File: src/rtl/mini_mips_main_ctrl.sv
// Multicycle MIPS-style main control FSM with registered Moore outputs decoded
// from the next state, so strobes are valid in the cycle the state is entered.
module mini_mips_main_ctrl (
  input  logic       clk,
  input  logic       rst_n,
  input  logic [3:0] opcode,
  input  logic       mem_ready,
  output logic [2:0] ALUOp,
  output logic       alu_src_a,
  output logic [1:0] alu_src_b,
  output logic       pc_write,
  output logic       pc_write_eq,
  output logic       pc_write_ne,
  output logic [1:0] pc_src,
  output logic       ir_write,
  output logic       mem_read,
  output logic       mem_write,
  output logic       reg_write,
  output logic       reg_dst,
  output logic       mem_to_reg,
  output logic       illegal,
  output logic [3:0] state_dbg
);

  typedef enum logic [3:0] {
    S_IDLE     = 4'd0,
    S_FETCH    = 4'd1,
    S_DECODE   = 4'd2,
    S_EXEC_R   = 4'd3,
    S_EXEC_I   = 4'd4,
    S_MEM_ADDR = 4'd5,
    S_MEM_RD   = 4'd6,
    S_MEM_WR   = 4'd7,
    S_WB_R     = 4'd8,
    S_WB_I     = 4'd9,
    S_WB_MEM   = 4'd10,
    S_BRANCH   = 4'd11,
    S_JUMP     = 4'd12
  } state_e;

  localparam logic [3:0] OP_R    = 4'd0;
  localparam logic [3:0] OP_ADDI = 4'd1;
  localparam logic [3:0] OP_ANDI = 4'd2;
  localparam logic [3:0] OP_ORI  = 4'd3;
  localparam logic [3:0] OP_SLTI = 4'd4;
  localparam logic [3:0] OP_LW   = 4'd5;
  localparam logic [3:0] OP_SW   = 4'd6;
  localparam logic [3:0] OP_BEQ  = 4'd7;
  localparam logic [3:0] OP_BNE  = 4'd8;
  localparam logic [3:0] OP_J    = 4'd9;

  state_e     state_q, state_d;
  logic [3:0] opcode_q, opcode_d, op_eff;

  logic [2:0] alu_op_q, alu_op_d;
  logic       src_a_q, src_a_d;
  logic [1:0] src_b_q, src_b_d;
  logic       jump_q, jump_d;
  logic       pc_eq_q, pc_eq_d;
  logic       pc_ne_q, pc_ne_d;
  logic [1:0] pc_src_q, pc_src_d;
  logic       fetch_q, fetch_d;
  logic       mem_read_q, mem_read_d;
  logic       mem_write_q, mem_write_d;
  logic       reg_write_q, reg_write_d;
  logic       reg_dst_q, reg_dst_d;
  logic       mem_to_reg_q, mem_to_reg_d;
  logic       illegal_q, illegal_d;

  // The live opcode is only meaningful in DECODE; afterwards the captured copy is used.
  assign op_eff = (state_q == S_DECODE) ? opcode : opcode_q;

  always_comb begin
    state_d = state_q;
    case (state_q)
      S_IDLE:   state_d = S_FETCH;
      S_FETCH:  if (mem_ready) state_d = S_DECODE;
      S_DECODE: begin
        case (opcode)
          OP_R:                              state_d = S_EXEC_R;
          OP_ADDI, OP_ANDI, OP_ORI, OP_SLTI: state_d = S_EXEC_I;
          OP_LW, OP_SW:                      state_d = S_MEM_ADDR;
          OP_BEQ, OP_BNE:                    state_d = S_BRANCH;
          OP_J:                              state_d = S_JUMP;
          default:                           state_d = S_FETCH;
        endcase
      end
      S_EXEC_R:   state_d = S_WB_R;
      S_EXEC_I:   state_d = S_WB_I;
      S_MEM_ADDR: state_d = (op_eff == OP_LW) ? S_MEM_RD : S_MEM_WR;
      S_MEM_RD:   if (mem_ready) state_d = S_WB_MEM;
      S_MEM_WR:   if (mem_ready) state_d = S_FETCH;
      S_WB_R, S_WB_I, S_WB_MEM, S_BRANCH, S_JUMP: state_d = S_FETCH;
      default:    state_d = S_IDLE;
    endcase
  end

  always_comb begin
    if (state_d == S_FETCH || state_d == S_IDLE) opcode_d = '0;
    else if (state_q == S_DECODE)                opcode_d = opcode;
    else                                         opcode_d = opcode_q;
  end

  always_comb begin
    alu_op_d     = '0;
    src_a_d      = 1'b0;
    src_b_d      = '0;
    jump_d       = 1'b0;
    pc_eq_d      = 1'b0;
    pc_ne_d      = 1'b0;
    pc_src_d     = '0;
    fetch_d      = 1'b0;
    mem_read_d   = 1'b0;
    mem_write_d  = 1'b0;
    reg_write_d  = 1'b0;
    reg_dst_d    = 1'b0;
    mem_to_reg_d = 1'b0;
    illegal_d    = 1'b0;
    case (state_d)
      S_FETCH: begin
        mem_read_d = 1'b1;
        src_b_d    = 2'b01;
        alu_op_d   = 3'b001;
        fetch_d    = 1'b1;
        illegal_d  = (state_q == S_DECODE);
      end
      S_DECODE: begin
        src_b_d  = 2'b11;
        alu_op_d = 3'b001;
      end
      S_EXEC_R: src_a_d = 1'b1;
      S_EXEC_I: begin
        src_a_d = 1'b1;
        src_b_d = 2'b10;
        case (op_eff)
          OP_ADDI: alu_op_d = 3'b001;
          OP_ANDI: alu_op_d = 3'b011;
          OP_ORI:  alu_op_d = 3'b100;
          default: alu_op_d = 3'b101;
        endcase
      end
      S_MEM_ADDR: begin
        src_a_d  = 1'b1;
        src_b_d  = 2'b10;
        alu_op_d = 3'b001;
      end
      S_MEM_RD: mem_read_d  = 1'b1;
      S_MEM_WR: mem_write_d = 1'b1;
      S_WB_R: begin
        reg_write_d = 1'b1;
        reg_dst_d   = 1'b1;
      end
      S_WB_I: reg_write_d = 1'b1;
      S_WB_MEM: begin
        reg_write_d  = 1'b1;
        mem_to_reg_d = 1'b1;
      end
      S_BRANCH: begin
        src_a_d  = 1'b1;
        alu_op_d = 3'b010;
        pc_src_d = 2'b01;
        pc_eq_d  = (op_eff == OP_BEQ);
        pc_ne_d  = (op_eff == OP_BNE);
      end
      S_JUMP: begin
        jump_d   = 1'b1;
        pc_src_d = 2'b10;
      end
      default: ;
    endcase
  end

  always_ff @(posedge clk or negedge rst_n) begin
    if (!rst_n) begin
      state_q      <= S_IDLE;
      opcode_q     <= '0;
      alu_op_q     <= '0;
      src_a_q      <= 1'b0;
      src_b_q      <= '0;
      jump_q       <= 1'b0;
      pc_eq_q      <= 1'b0;
      pc_ne_q      <= 1'b0;
      pc_src_q     <= '0;
      fetch_q      <= 1'b0;
      mem_read_q   <= 1'b0;
      mem_write_q  <= 1'b0;
      reg_write_q  <= 1'b0;
      reg_dst_q    <= 1'b0;
      mem_to_reg_q <= 1'b0;
      illegal_q    <= 1'b0;
    end else begin
      state_q      <= state_d;
      opcode_q     <= opcode_d;
      alu_op_q     <= alu_op_d;
      src_a_q      <= src_a_d;
      src_b_q      <= src_b_d;
      jump_q       <= jump_d;
      pc_eq_q      <= pc_eq_d;
      pc_ne_q      <= pc_ne_d;
      pc_src_q     <= pc_src_d;
      fetch_q      <= fetch_d;
      mem_read_q   <= mem_read_d;
      mem_write_q  <= mem_write_d;
      reg_write_q  <= reg_write_d;
      reg_dst_q    <= reg_dst_d;
      mem_to_reg_q <= mem_to_reg_d;
      illegal_q    <= illegal_d;
    end
  end

  // Fetch completion is only known in-cycle, so the registered FETCH flag is
  // qualified by mem_ready to pulse ir_write/pc_write on the completing cycle.
  assign ir_write    = fetch_q & mem_ready;
  assign pc_write    = jump_q | (fetch_q & mem_ready);
  assign ALUOp       = alu_op_q;
  assign alu_src_a   = src_a_q;
  assign alu_src_b   = src_b_q;
  assign pc_write_eq = pc_eq_q;
  assign pc_write_ne = pc_ne_q;
  assign pc_src      = pc_src_q;
  assign mem_read    = mem_read_q;
  assign mem_write   = mem_write_q;
  assign reg_write   = reg_write_q;
  assign reg_dst     = reg_dst_q;
  assign mem_to_reg  = mem_to_reg_q;
  assign illegal     = illegal_q;
  assign state_dbg   = state_q;

endmodule

File: config.mk
export PLATFORM = ihp-sg13g2
export DESIGN_NAME = mini_mips_main_ctrl
export DESIGN_NICKNAME = d
export VERILOG_FILES = /design/src/rtl/mini_mips_main_ctrl.sv
export SDC_FILE = /design/constraint.sdc
export NUM_CORES = 1
export LEC_CHECK = 0
export BUFFER_PORTS_ARGS = -buffer_cell sg13g2_buf_2
export CAP_MARGIN = 40
export CORE_MARGIN = 20
export CORE_UTILIZATION = 54
export CTS_CLUSTER_DIAMETER = 30
export DETAILED_ROUTE_END_ITERATION = 8
export PLACE_DENSITY = 0.8
export RECOVER_POWER = 100
export REMOVE_ABC_BUFFERS = 1
export SLEW_MARGIN = 25
export SYNTH_ARGS = -nofsm -noshare
export SYNTH_HDL_FRONTEND = slang
export SYNTH_SLANG_ARGS = --single-unit
File: constraint.sdc
create_clock -name clk -period 1.3 [get_ports clk]
set_clock_uncertainty 0.1 [all_clocks]
set_input_delay 0.26 -clock clk [delete_from_list [all_inputs] [get_ports clk]]
set_output_delay 0.26 -clock clk [all_outputs]
set_load 0.01 [all_outputs]
Word-level counts from Yosys, hierarchy flattened

Memories as Yosys holds them, arrays and structs flattened.
Cells that the tools add are included.

Multiplexer cells: 22
Equal/unequal tests: 30
$mul: 0
Order comparisons: 0
Bitwise gates (word level): 2
Shift operators: 0
Divide/modulo/power cells: 0
$add $sub $neg: 0
Reduce and logical (&&, ||, !) cells: 9

Operators with widths:

| kind                                                                   | number |
|---|---|
| 4-bit equality test (second input constant)                            | 11 |
| 4-bit by 3-bit equality test with 1-bit output (second input constant) | 10 |
| 4-bit case mux with 8 select lines                                     | 1 |
| 4-bit by 2-bit equality test with 1-bit output (second input constant) | 6 |
| 4-bit 2-to-1 mux                                                       | 5 |
| 3-bit case mux with 3 select lines                                     | 2 |
| 4-bit by 1-bit equality test with 1-bit output (second input constant) | 3 |
| 1-bit 2-to-1 mux                                                       | 12 |
| 4-bit logical NOT                                                      | 2 |
| 2-bit case mux with 3 select lines                                     | 1 |
| 3-bit OR reduction                                                     | 2 |
| 6-bit OR reduction                                                     | 1 |
| 2-bit case mux with 2 select lines                                     | 1 |
| 2-bit OR reduction                                                     | 2 |
| 4-bit OR reduction                                                     | 1 |
| 1-bit bitwise AND                                                      | 1 |
| 1-bit logical OR                                                       | 1 |
| 1-bit bitwise OR                                                       | 1 |

Input bits: 7
Bits in latches: 0
Memories: 1
Memory bits (writable): 0
Register bits after elaboration: 26
ROM bits: 64
Output and inout port bits: 22

Memories:

| name            | words | width | rd ports | clocked after Yosys merged registers in | wr ports | RTL line | text |
|---|---|---|---|---|---|---|---|
| (no name shown) | 16    | 4     | 1        | 0                                       | 0        | 79       | `case (opcode)` |

Logic depth before layout (Yosys ltp)

Gate-level depths: netlist (run 1).

Word-level depth: 8
Gate-level depth with buffers: 7

Worst setup path before layout (run 1)

No wires, ideal clock.

Kind: reg2reg
Start point: register state_q[1] (netlist: state_dbg[1])
End point: register src_b_q[0] (netlist: alu_src_b[0])
Cell stages (with the launch flop): 6
Period minus slack after synthesis: 1.169 ns
Path buffers: 1
Slack: 0.131 ns
Required time: 1.079 ns
Arrival time: 0.948 ns
Setup time: 0.121 ns
Cell sequence: dfrbpq_1 > buf_8 > or4_1 > a221oi_1 > a221oi_1 > nand2b_1

Longest elaborated chain between the ends: 8
Elaborated cells on any way between the ends: 27
Classes of those cells: eq/ne (17); mux (7); reduce/logical (3)

RTL lines:

| element                                        | RTL line | text |
|---|---|---|
| from (decl)                                    | 52       | `state_e state_q, state_d;` |
| from (signal assigned)                         | 192      | `state_q <= state_d;` |
| 4-bit by 2-bit equality test with 1-bit output | 71, 75   |  |
| 4-bit 2-to-1 mux                               | --       |  |
| 4-bit by 3-bit equality test with 1-bit output | 90       | `S_MEM_ADDR: state_d = (op_eff == OP_LW) ? S_MEM_RD : S_MEM_WR;` |
| 1-bit 2-to-1 mux                               | 90       |  |
| 4-bit case mux with 8 select lines *           | 75       | `case (state_q)` |
| 4-bit by 3-bit equality test with 1-bit output | 119      | `case (state_d)` |
| 2-bit OR reduction (no line)                   | --       |  |
| 2-bit case mux with 3 select lines *           | 119      |  |
| named net src_b_d[0]                           | 57       | `logic [1:0] src_b_q, src_b_d;` |
| to (signal assigned)                           | 196      | `src_b_q <= src_b_d;` |
| to (decl)                                      | 57       |  |

Mark *: on every way through the listed nets, which the timed path passes. The rest lies on a longest branch.

Worst setup path after layout (run 1)

Start point: register state_q[1] (netlist: state_dbg[1])
End point: register illegal_q (netlist: illegal)

Longest elaborated chain between the ends: 7
Elaborated cells on any way between the ends: 23
Classes of those cells: eq/ne (14); mux (7); reduce/logical (2)

RTL lines:

| element                                        | RTL line    | text |
|---|---|---|
| 4-bit by 2-bit equality test with 1-bit output | 71, 75, 125 |  |
| 4-bit 2-to-1 mux                               | --          |  |
| 4-bit by 3-bit equality test with 1-bit output | 90          |  |
| 1-bit 2-to-1 mux                               | 90          |  |
| 4-bit case mux with 8 select lines             | 75          |  |
| 4-bit by 1-bit equality test with 1-bit output | 119         |  |
| 1-bit 2-to-1 mux *                             | 119         |  |
| named net illegal_d                            | 68          | `logic illegal_q, illegal_d;` |
| to (signal assigned)                           | 207         | `illegal_q <= illegal_d;` |
| to (decl)                                      | 68          |  |

Marked as above.

==> impl_metrics.tcl, run 1 <==
set metrics [dict create \
    outcome "finished clean" \
    cts_sinks 25 \
    finalSetupTns_ns 0 \
    antenna_found_initial 0 \
    r2r-end "illegal" \
    r2r_cells 6 \
    fmax_mhz 825.6 \
    htree_levels 2 \
    wl_metal2_mm 2.201 \
    cts.path.max_buffers 2 \
    power_uw 2588 \
    post-synth-top-count-cell "dfrbpq_1" \
    grt_first_pass_wirelength_mm 6.904 \
    hold_buffers 0 \
    cts_tree "done" \
    ys_warn_count 1 \
    finalSetupViolations 0 \
    slew_violations 0 \
    period_share_pct 93.17 \
    hp-start "opcode[1]" \
    first_pass_iters 4 \
    cts-root-buf "buf_2" \
    p_per_area_mw_per_mm2 907.3 \
    synth.distinct_cells 29 \
    crit_type "flop to flop" \
    drtAntennaViolNets 0 \
    hp-class "input port to flop" \
    grt_util_all_layers_pct 5.694 \
    num_rows 16 \
    cts_buffers 5 \
    taps 0 \
    end_kind "flop" \
    critPathLaunchType "flop" \
    antenna_cells 0 \
    ys_top_cells_by_count "dfrbpq_1, nand2_1, a21oi_1, nor2_1, and2_1" \
    detail_route.vias_per_cell 5.672 \
    drcViolationCount 0 \
    avgSynthCellArea_sq_um 16.61 \
    die_area_sq_mm 0.01135 \
    finish.net_count 210 \
    tightest_slew_ns 0.2239 \
    drt-total-wl_mm 4.334 \
    slew_headroom_pct 91.07 \
    synthFlopType "dfrbpq_1" \
    via_count 1157 \
    place_hpwl_mm 3.421 \
    die_w_microns 106.5 \
    ios 29 \
    required_ns 1.29 \
    start_util_pct 59.69 \
    syn_inst 144 \
    gp_congestion 0.5209 \
    p_leak_uw 0.08853 \
    drtIter0Drc 67 \
    period_minus_slack_ns 1.211 \
    grt_pass1_vias 1172 \
    netlist_top_cells_area "dfrbpq_1, nand2_1, a21oi_1, buf_8, nor2_1" \
    drive_above_1_share_pct 23.04 \
    yosysTopAreaCellShare_pct 51.21 \
    crit_arrival_ns 1.20 \
    drv_cap 0 \
    grt_overflow_total 0 \
    core_sq_mm 0.004006 \
    dr_wl_metal4_microns 194 \
    whs_endpoint "pc_write_ne" \
    wl_metal3_mm 1.939 \
    drv_fanout 0 \
    peakVddDrop_uv 9041 \
    synth-seq-cells 25 \
    fin_util_pct 71.20 \
    io_buffer_count 28 \
    hold_violations 0 \
    critPathMaxFanout 5 \
    min_path_cells 2 \
    wl_per_cell_microns 21.25 \
    r2r-start "state_dbg[1]" \
    cts.reportedPaths.clkPinSlew_ns 0.08 \
    r2r_setup_slack_ns 0.09 \
    clkLatencyLatePin_ns 0.21 \
    synth_largest_area_cell "dfrbpq_1" \
    netlist_area_sq_mm 0.002391 \
    syn_to_final_growth_pct 19.27 \
    die_y_microns 106.5 \
    seq_area_frac_synth_pct 51.21 \
    grt_max_degree 9 \
]
==> power by group <==
part / total, uW / switching (uW) / internal [uW]
Clock: 239 / 155 / 84.2
Combinational: 939 / 487 / 452
Sequential: 1410 / 75.1 / 1330
==> layer usage <==
| metal | global-route usage [%] | up-vias | share of wire (%) |
|---|---|---|---|
| Metal1 | - | 622 | - |
| Metal2 | 13.75 | 507 | 51 |
| Metal3 | 9.079 | 28 | 45 |
| Metal4 | 0.6130 | 0 | 4.5 |
| Metal5 | 0 | - | 0 |
==> critical path, stage by stage, from the launching register on <==
cell      delay, ns
dfrbpq_2       0.24
buf_1          0.08
o21ai_1        0.10
a221oi_1       0.10
buf_2          0.11
a221oi_1       0.23
and2_1         0.13
==> worst max-delay path by stage <==
stage	slack [ns]	endpoint	from
6_report	0.09	illegal	state_dbg[1]
3_3_place_gp	0.05	alu_src_b[1]	opcode[2]
3_5_place_dp	0.003	opcode_q[2]	opcode[2]
5_1_grt	-0.005	illegal	state_dbg[1]
4_1_cts	-0.0005	opcode_q[2]	state_dbg[1]
2_1_floorplan	0.13	ALUOp[2]	state_dbg[0]
==> cell usage in the layout, fill, tap and decap left out, drive strengths merged <==
cell	instances
a221oi	3
and3	3
mux2	1
a21o	2
nor4	3
nand2b	7
nor2b	5
or4	2
nor2	13
o21ai	7
nand2	17
nand4	1
inv	8
or3	1
xor2	2
nand3	3
nand3b	1
or2	5
buf	66
a21oi	13
a22oi	1
nor3	5
and2	10
dfrbpq	25
==> layout make-up <==
class	instances	area, sq um
Clock buffer	5	45.36
Clock inverter	3	16.33
Fill cell	187	1154
Inverter	5	27.22
Multi-Input combinational cell	105	1022
Sequential cell	25	1230
Timing Repair Buffer	61	511.7
==> stage by stage <==
stage	setup WS [ns]	area, sq um	hold slack (ns)	cells
4_1_cts	-0.0005300	2778	0.1359	201
6_report	0.08874	2852	0.1462	204
2_1_floorplan	0.1253	2243	0.1864	135
5_1_grt	-0.004661	2852	0.1414	204
3_3_place_gp	0.05133	2716	0.2015	193
3_5_place_dp	0.002743	2716	0.2056	193
==> cell families after synthesis <==
group / share of synthesized area (%)
and+or+nand+nor: 28.53
buffers and inverters: 7.360
muxes: 0.7587
DFF: 51.21
xor gates and xnor gates: 1.214
AOI/OAI and AO/OA: 10.92
==> repair_timing <==
item / in CTS / in global routing
endpoints found under the hold margin: 0 / 0
setup buffers: 0 / 3
pin swaps: 0 / 3
gates resized for setup: 0 / 13
endpoints found under the setup margin: 1 / 15
No activity file was read; power rests on OpenSTA's default activity.
==> run 2, diff against run 1 <==
CORE_MARGIN = 25   (was 20)
MAX_ROUTING_LAYER = Metal4   (was default)
RECOVER_POWER = 25   (was 100)
==> impl_metrics.tcl, run 2 (same netlist as run 1, synthesis figures left out) <==
set metrics [dict create \
    outcome "finished clean" \
    final_cell_mix "buf_2, dfrbpq_1, buf_1" \
    postPlaceCellArea_sq_mm 0.002658 \
    cts_sinks 25 \
    first_pass_iters 4 \
    period_share_pct 96.50 \
    antenna_found_initial 0 \
    finalSetupViolations 0 \
    p_sw_uw 705.7 \
    crit_type "flop to flop" \
    critPathMaxFanout 7 \
    cts.reportedPaths.clkPinSlew_ns 0.07 \
    hp-start "opcode[2]" \
    dr_wl_metal4_microns 103 \
    syn_to_final_growth_pct 15.55 \
    swShare_pct 27.73 \
    slew_violations 0 \
    intPower_uw 1839 \
    path_cells "nor2b_2, and2_1, a221oi_1, buf_2, a221oi_1, buf_2, and2_1" \
    cts_buffers 5 \
    period_minus_slack_ns 1.255 \
    die_w_microns 116.5 \
    p_leak_uw 0.1015 \
    wl_metal3_mm 1.802 \
    drtIter0Drc 108 \
    grt_overflow_total 0 \
    core_sq_mm 0.004226 \
    seqPwrFrac_pct 55.4 \
    whs_endpoint "pc_write_ne" \
    die_area_sq_mm 0.01358 \
    r2r_setup_slack_ns 0.05 \
    crit_slowest_cell "dfrbpq_1" \
    p_comb_share_pct 35.4 \
    clkLatencyLatePin_ns 0.20 \
    detail_route.vias_per_cell 5.756 \
    htree_levels 2 \
    fmax_mhz 797.1 \
    peakVddDrop_uv 5424 \
    hold_violations 0 \
    ios 29 \
    critPathLaunchType "flop" \
    grt_first_pass_wirelength_mm 7.171 \
    tightest_slew_ns 0.2224 \
    fillers 232 \
    gp_congestion 0.6139 \
    via_count 1134 \
    drt-total-wl_mm 4.374 \
    final_common_cell "buf_2" \
    grt_pass1_vias 1157 \
    grt_max_degree 9 \
    p_per_area_mw_per_mm2 920.9 \
    finish.net_count 203 \
    slew_headroom_pct 91.13 \
    num_rows 17 \
    drv_fanout 0 \
    slowest_delay_ns 0.26 \
    final_cells 197 \
    hold_buffers 0 \
    r2r-end "illegal" \
    cts_tree "done" \
    drtAntennaViolNets 0 \
    grt_util_all_layers_pct 6.423 \
    r2r_cells 7 \
    antenna_cells 0 \
    power_uw 2545 \
    end_kind "flop" \
    drv_cap 0 \
    cts-root-buf "buf_2" \
    routed.top_layer "Metal4" \
    wl_metal2_mm 2.468 \
    die_y_microns 116.5 \
    crit_arrival_ns 1.24 \
    drcViolationCount 0 \
    drive_above_1_share_pct 21.32 \
    taps 0 \
    hp-class "input port to flop" \
    required_ns 1.29 \
    stdcell_area_sq_mm 0.002763 \
    min_path_cells 2 \
    io_buffer_count 28 \
    place_hpwl_mm 3.617 \
    dpl.cell_count 185 \
    cts.path.max_buffers 2 \
    wl_per_cell_microns 22.20 \
    p_clk_share_pct 9.2 \
    r2r-start "state_dbg[2]" \
    start_util_pct 56.59 \
    holdWs_ns 0.1508 \
]
## run 2: worst max path at each step
stage                       startpoint           end
after floorplan           state_dbg[0]      ALUOp[2]
after global placement       opcode[2]     alu_src_a
after detailed placement     opcode[2]       illegal
after CTS                 state_dbg[1]  alu_src_b[0]
after global routing      state_dbg[2]       illegal
final                     state_dbg[2]       illegal
## run 2: final cells by class
class                           count  area (sq um)  area share [%]
Sequential cell                    25          1228           44.45
Clock buffer                        5         45.36           1.641
Clock inverter                      3         16.33          0.5909
Inverter                            5         27.22          0.9849
Timing Repair Buffer               54         448.2           16.22
Multi-Input combinational cell    105         997.9           36.11
## run 2: timing repair
action | in CTS | in global routing
setup endpoints to repair | 0 | 13
setup buffers | 0 | 4
resized for setup | 0 | 5
## run 2: power by group through the flow
stage                     Sequential (uW)  Clock [uW]  Combinational (uW)
after global routing                 1420         276                1020
after CTS                            1400         244                 864
final                                1410         234                 900
after global placement               1420           0                 831
after detailed placement             1420           0                 866
after floorplan                      1470           0                 441
## run 2: layer usage
metal / vias up / global-route usage [%]
Metal5: - / -
Metal4: 0 / 0
Metal3: 20 / 6.889
Metal2: 506 / 12.24
Metal1: 608 / -
## run 2: through the flow
stage	setup WS, ns	TNS (ns)	util (%)
after floorplan	0.1253	0	-
after global placement	0.04565	0	62.90
after detailed placement	-0.01727	-0.07295	62.90
after CTS	0.02311	0	64.36
after global routing	-0.03255	-0.08843	65.39
final	0.04544	0	65.39
## run 2: worst max-delay path: cells and delay by family (launching register included)
family | cells | cell delay, ns
AO/OA/AOI/OAI | 2 | 0.23
buffers and inverters | 2 | 0.24
flip-flops | 1 | 0.26
AND/OR/NAND/NOR | 3 | 0.32
==> run 3, diff against run 2 <==
CELL_PAD_IN_SITES_DETAIL_PLACEMENT = 1   (was default)
CELL_PAD_IN_SITES_GLOBAL_PLACEMENT = 1   (was default)
CORE_ASPECT_RATIO = 1.25   (was default)
CORE_UTILIZATION = 43   (was 54)
PLACE_DENSITY = default   (was 0.8)
PLACE_DENSITY_LB_ADDON = 0.1   (was default)
clock period = 1.2 ns   (was 1.3 ns; I/O delays follow)
==> impl_metrics.tcl, run 3 (same netlist as run 1, synthesis figures left out) <==
set metrics [dict create \
    die_y_microns 133.4 \
    pre_cts_ws_ns -0.1426 \
    period_minus_slack_ns 1.224 \
    finish.net_count 237 \
    end_kind "flop" \
    multi_input_area_sq_mm 0.001043 \
    rsz0062_at_grt "true" \
    critPathMaxFanout 6 \
    drv_fanout 0 \
    core_sq_mm 0.005258 \
    drv_cap 0 \
    power_uw 3075 \
    syn_to_final_growth_pct 29.67 \
    grt_first_pass_wirelength_mm 8.553 \
    path_cells "buf_8, nand2b_1, or2_2, mux2_1, nand2b_1, o21ai_1" \
    critPathLaunchType "flop" \
    r2r-start "state_dbg[0]" \
    final_common_cell "buf_1" \
    antenna_found_initial 0 \
    num_rows 21 \
    path_common_cell "nand2b_1" \
    htree_levels 2 \
    gp_congestion 0.6197 \
    hp-start "opcode[1]" \
    required_ns 1.16 \
    tightest_slew_ns 0.2401 \
    detail_route.vias_per_cell 5.411 \
    wl_per_cell_microns 23.25 \
    cts.path.max_buffers 2 \
    r2r-end "ALUOp[1]" \
    hold_buffers 0 \
    drtIter0Drc 59 \
    grtUsagemetal2_pct 14.09 \
    drcViolationCount 0 \
    seqCellArea_sq_mm 0.001228 \
    peakVddDrop_uv 8383 \
    crit_slowest_cell "dfrbpq_2" \
    die_w_microns 116.7 \
    first_pass_iters 4 \
    grt_pass1_vias 1285 \
    p_leak_uw 0.1224 \
    crit_buf_inv 1 \
    finalSetupViolations 7 \
    cts.reportedPaths.clkPinSlew_ns 0.05 \
    drt-total-wl_mm 5.371 \
    clkLatencyLatePin_ns 0.19 \
    crit_arrival_ns 1.18 \
    start_util_pct 45.48 \
    cts-root-buf "buf_4" \
    drtAntennaViolNets 0 \
    slowest_delay_ns 0.22 \
    grt_util_all_layers_pct 6.880 \
    cts_sinks 25 \
    cts_buffers 5 \
    drive_above_1_share_pct 22.94 \
    crit_type "flop to flop" \
    fillers 392 \
    outcome "complete, but fails checks" \
    ios 29 \
    fin_ws_ns -0.02403 \
    period_share_pct 102.0 \
    die_area_sq_mm 0.01556 \
    p_per_area_mw_per_mm2 991.6 \
    final_cell_mix "buf_1, buf_2, dfrbpq_1" \
    slew_violations 0 \
    whs_endpoint "pc_write_ne" \
    grt_overflow_total 0 \
    io_buffer_count 28 \
    taps 0 \
    antenna_cells 0 \
    grt_max_degree 9 \
    place_hpwl_mm 4.487 \
    holdWs_ns 0.1923 \
    fmax_mhz 817.0 \
    hp-class "input port to flop" \
    cpLargestDelayFamily "simple AND/OR/NAND/NOR gates" \
    min_path_cells 3 \
    violations "setup timing" \
    gr-usage-metal3_pct 6.630 \
    via_count 1250 \
    r2r_cells 6 \
    fin_util_pct 58.97 \
    r2r_setup_slack_ns -0.02 \
    cts_tree "done" \
    hold_violations 0 \
    slew_headroom_pct 90.42 \
    globalRoutemetal4Util_pct 0 \
    busiest_layer "Metal2" \
]
==> run 3: final cells by class <==
class	instances	area share (%)
Clock buffer	5	2.341
Clock inverter	3	0.5266
Inverter	5	0.8777
Multi-Input combinational cell	105	33.65
Sequential cell	25	39.61
Timing Repair Buffer	88	23.00
==> run 3: worst reg2reg max path, stage by stage, from the launching register on <==
cell	delay [ns]
dfrbpq_2	0.22
buf_8	0.09
nand2b_1	0.15
or2_2	0.21
mux2_1	0.14
nand2b_1	0.09
o21ai_1	0.09
==> run 3: stage by stage <==
stage	instance area, sq um	cells	setup TNS (ns)
2_1_floorplan	2243	135	0
3_3_place_gp	2898	215	-0.5314
3_5_place_dp	2898	215	-1.370
4_1_cts	3077	231	-0.05832
5_1_grt	3101	231	-1.088
6_report	3101	231	-0.1097
==> run 3: timing repair <==
action,4_1_cts,5_1_grt
setup buffers,8,0
gates resized for setup,8,6
gates cloned,0,0
setup endpoints to repair,16,18
pin swaps,5,0
hold endpoints to repair,0,0
==> run 3: how the worst max path moves through the flow <==
stage                 startpoint        to  slack, ns  cells past startpoint
CTS                 state_dbg[1]  ALUOp[0]      -0.02                      5
finish              state_dbg[0]  ALUOp[1]      -0.02                      6
global route        state_dbg[1]  mem_read      -0.11                      5
global placement    state_dbg[1]  ALUOp[2]      -0.06                      6
floorplan           state_dbg[0]  ALUOp[2]       0.03                      5
detailed placement     opcode[2]   illegal      -0.14                      6
==> run 3: report_power, final <==
part           internal, uW  total [uW]  switching, uW
Combinational           584        1200            618
Sequential             1450        1530           80.7
Clock                   162         339            177
==> run 3: metal layers <==
metal / wire [microns] / up-vias
Metal2: 3240 / 560
Metal4: 91 / 0
Metal5: 0 / -
Metal1: - / 678
Metal3: 2039 / 12
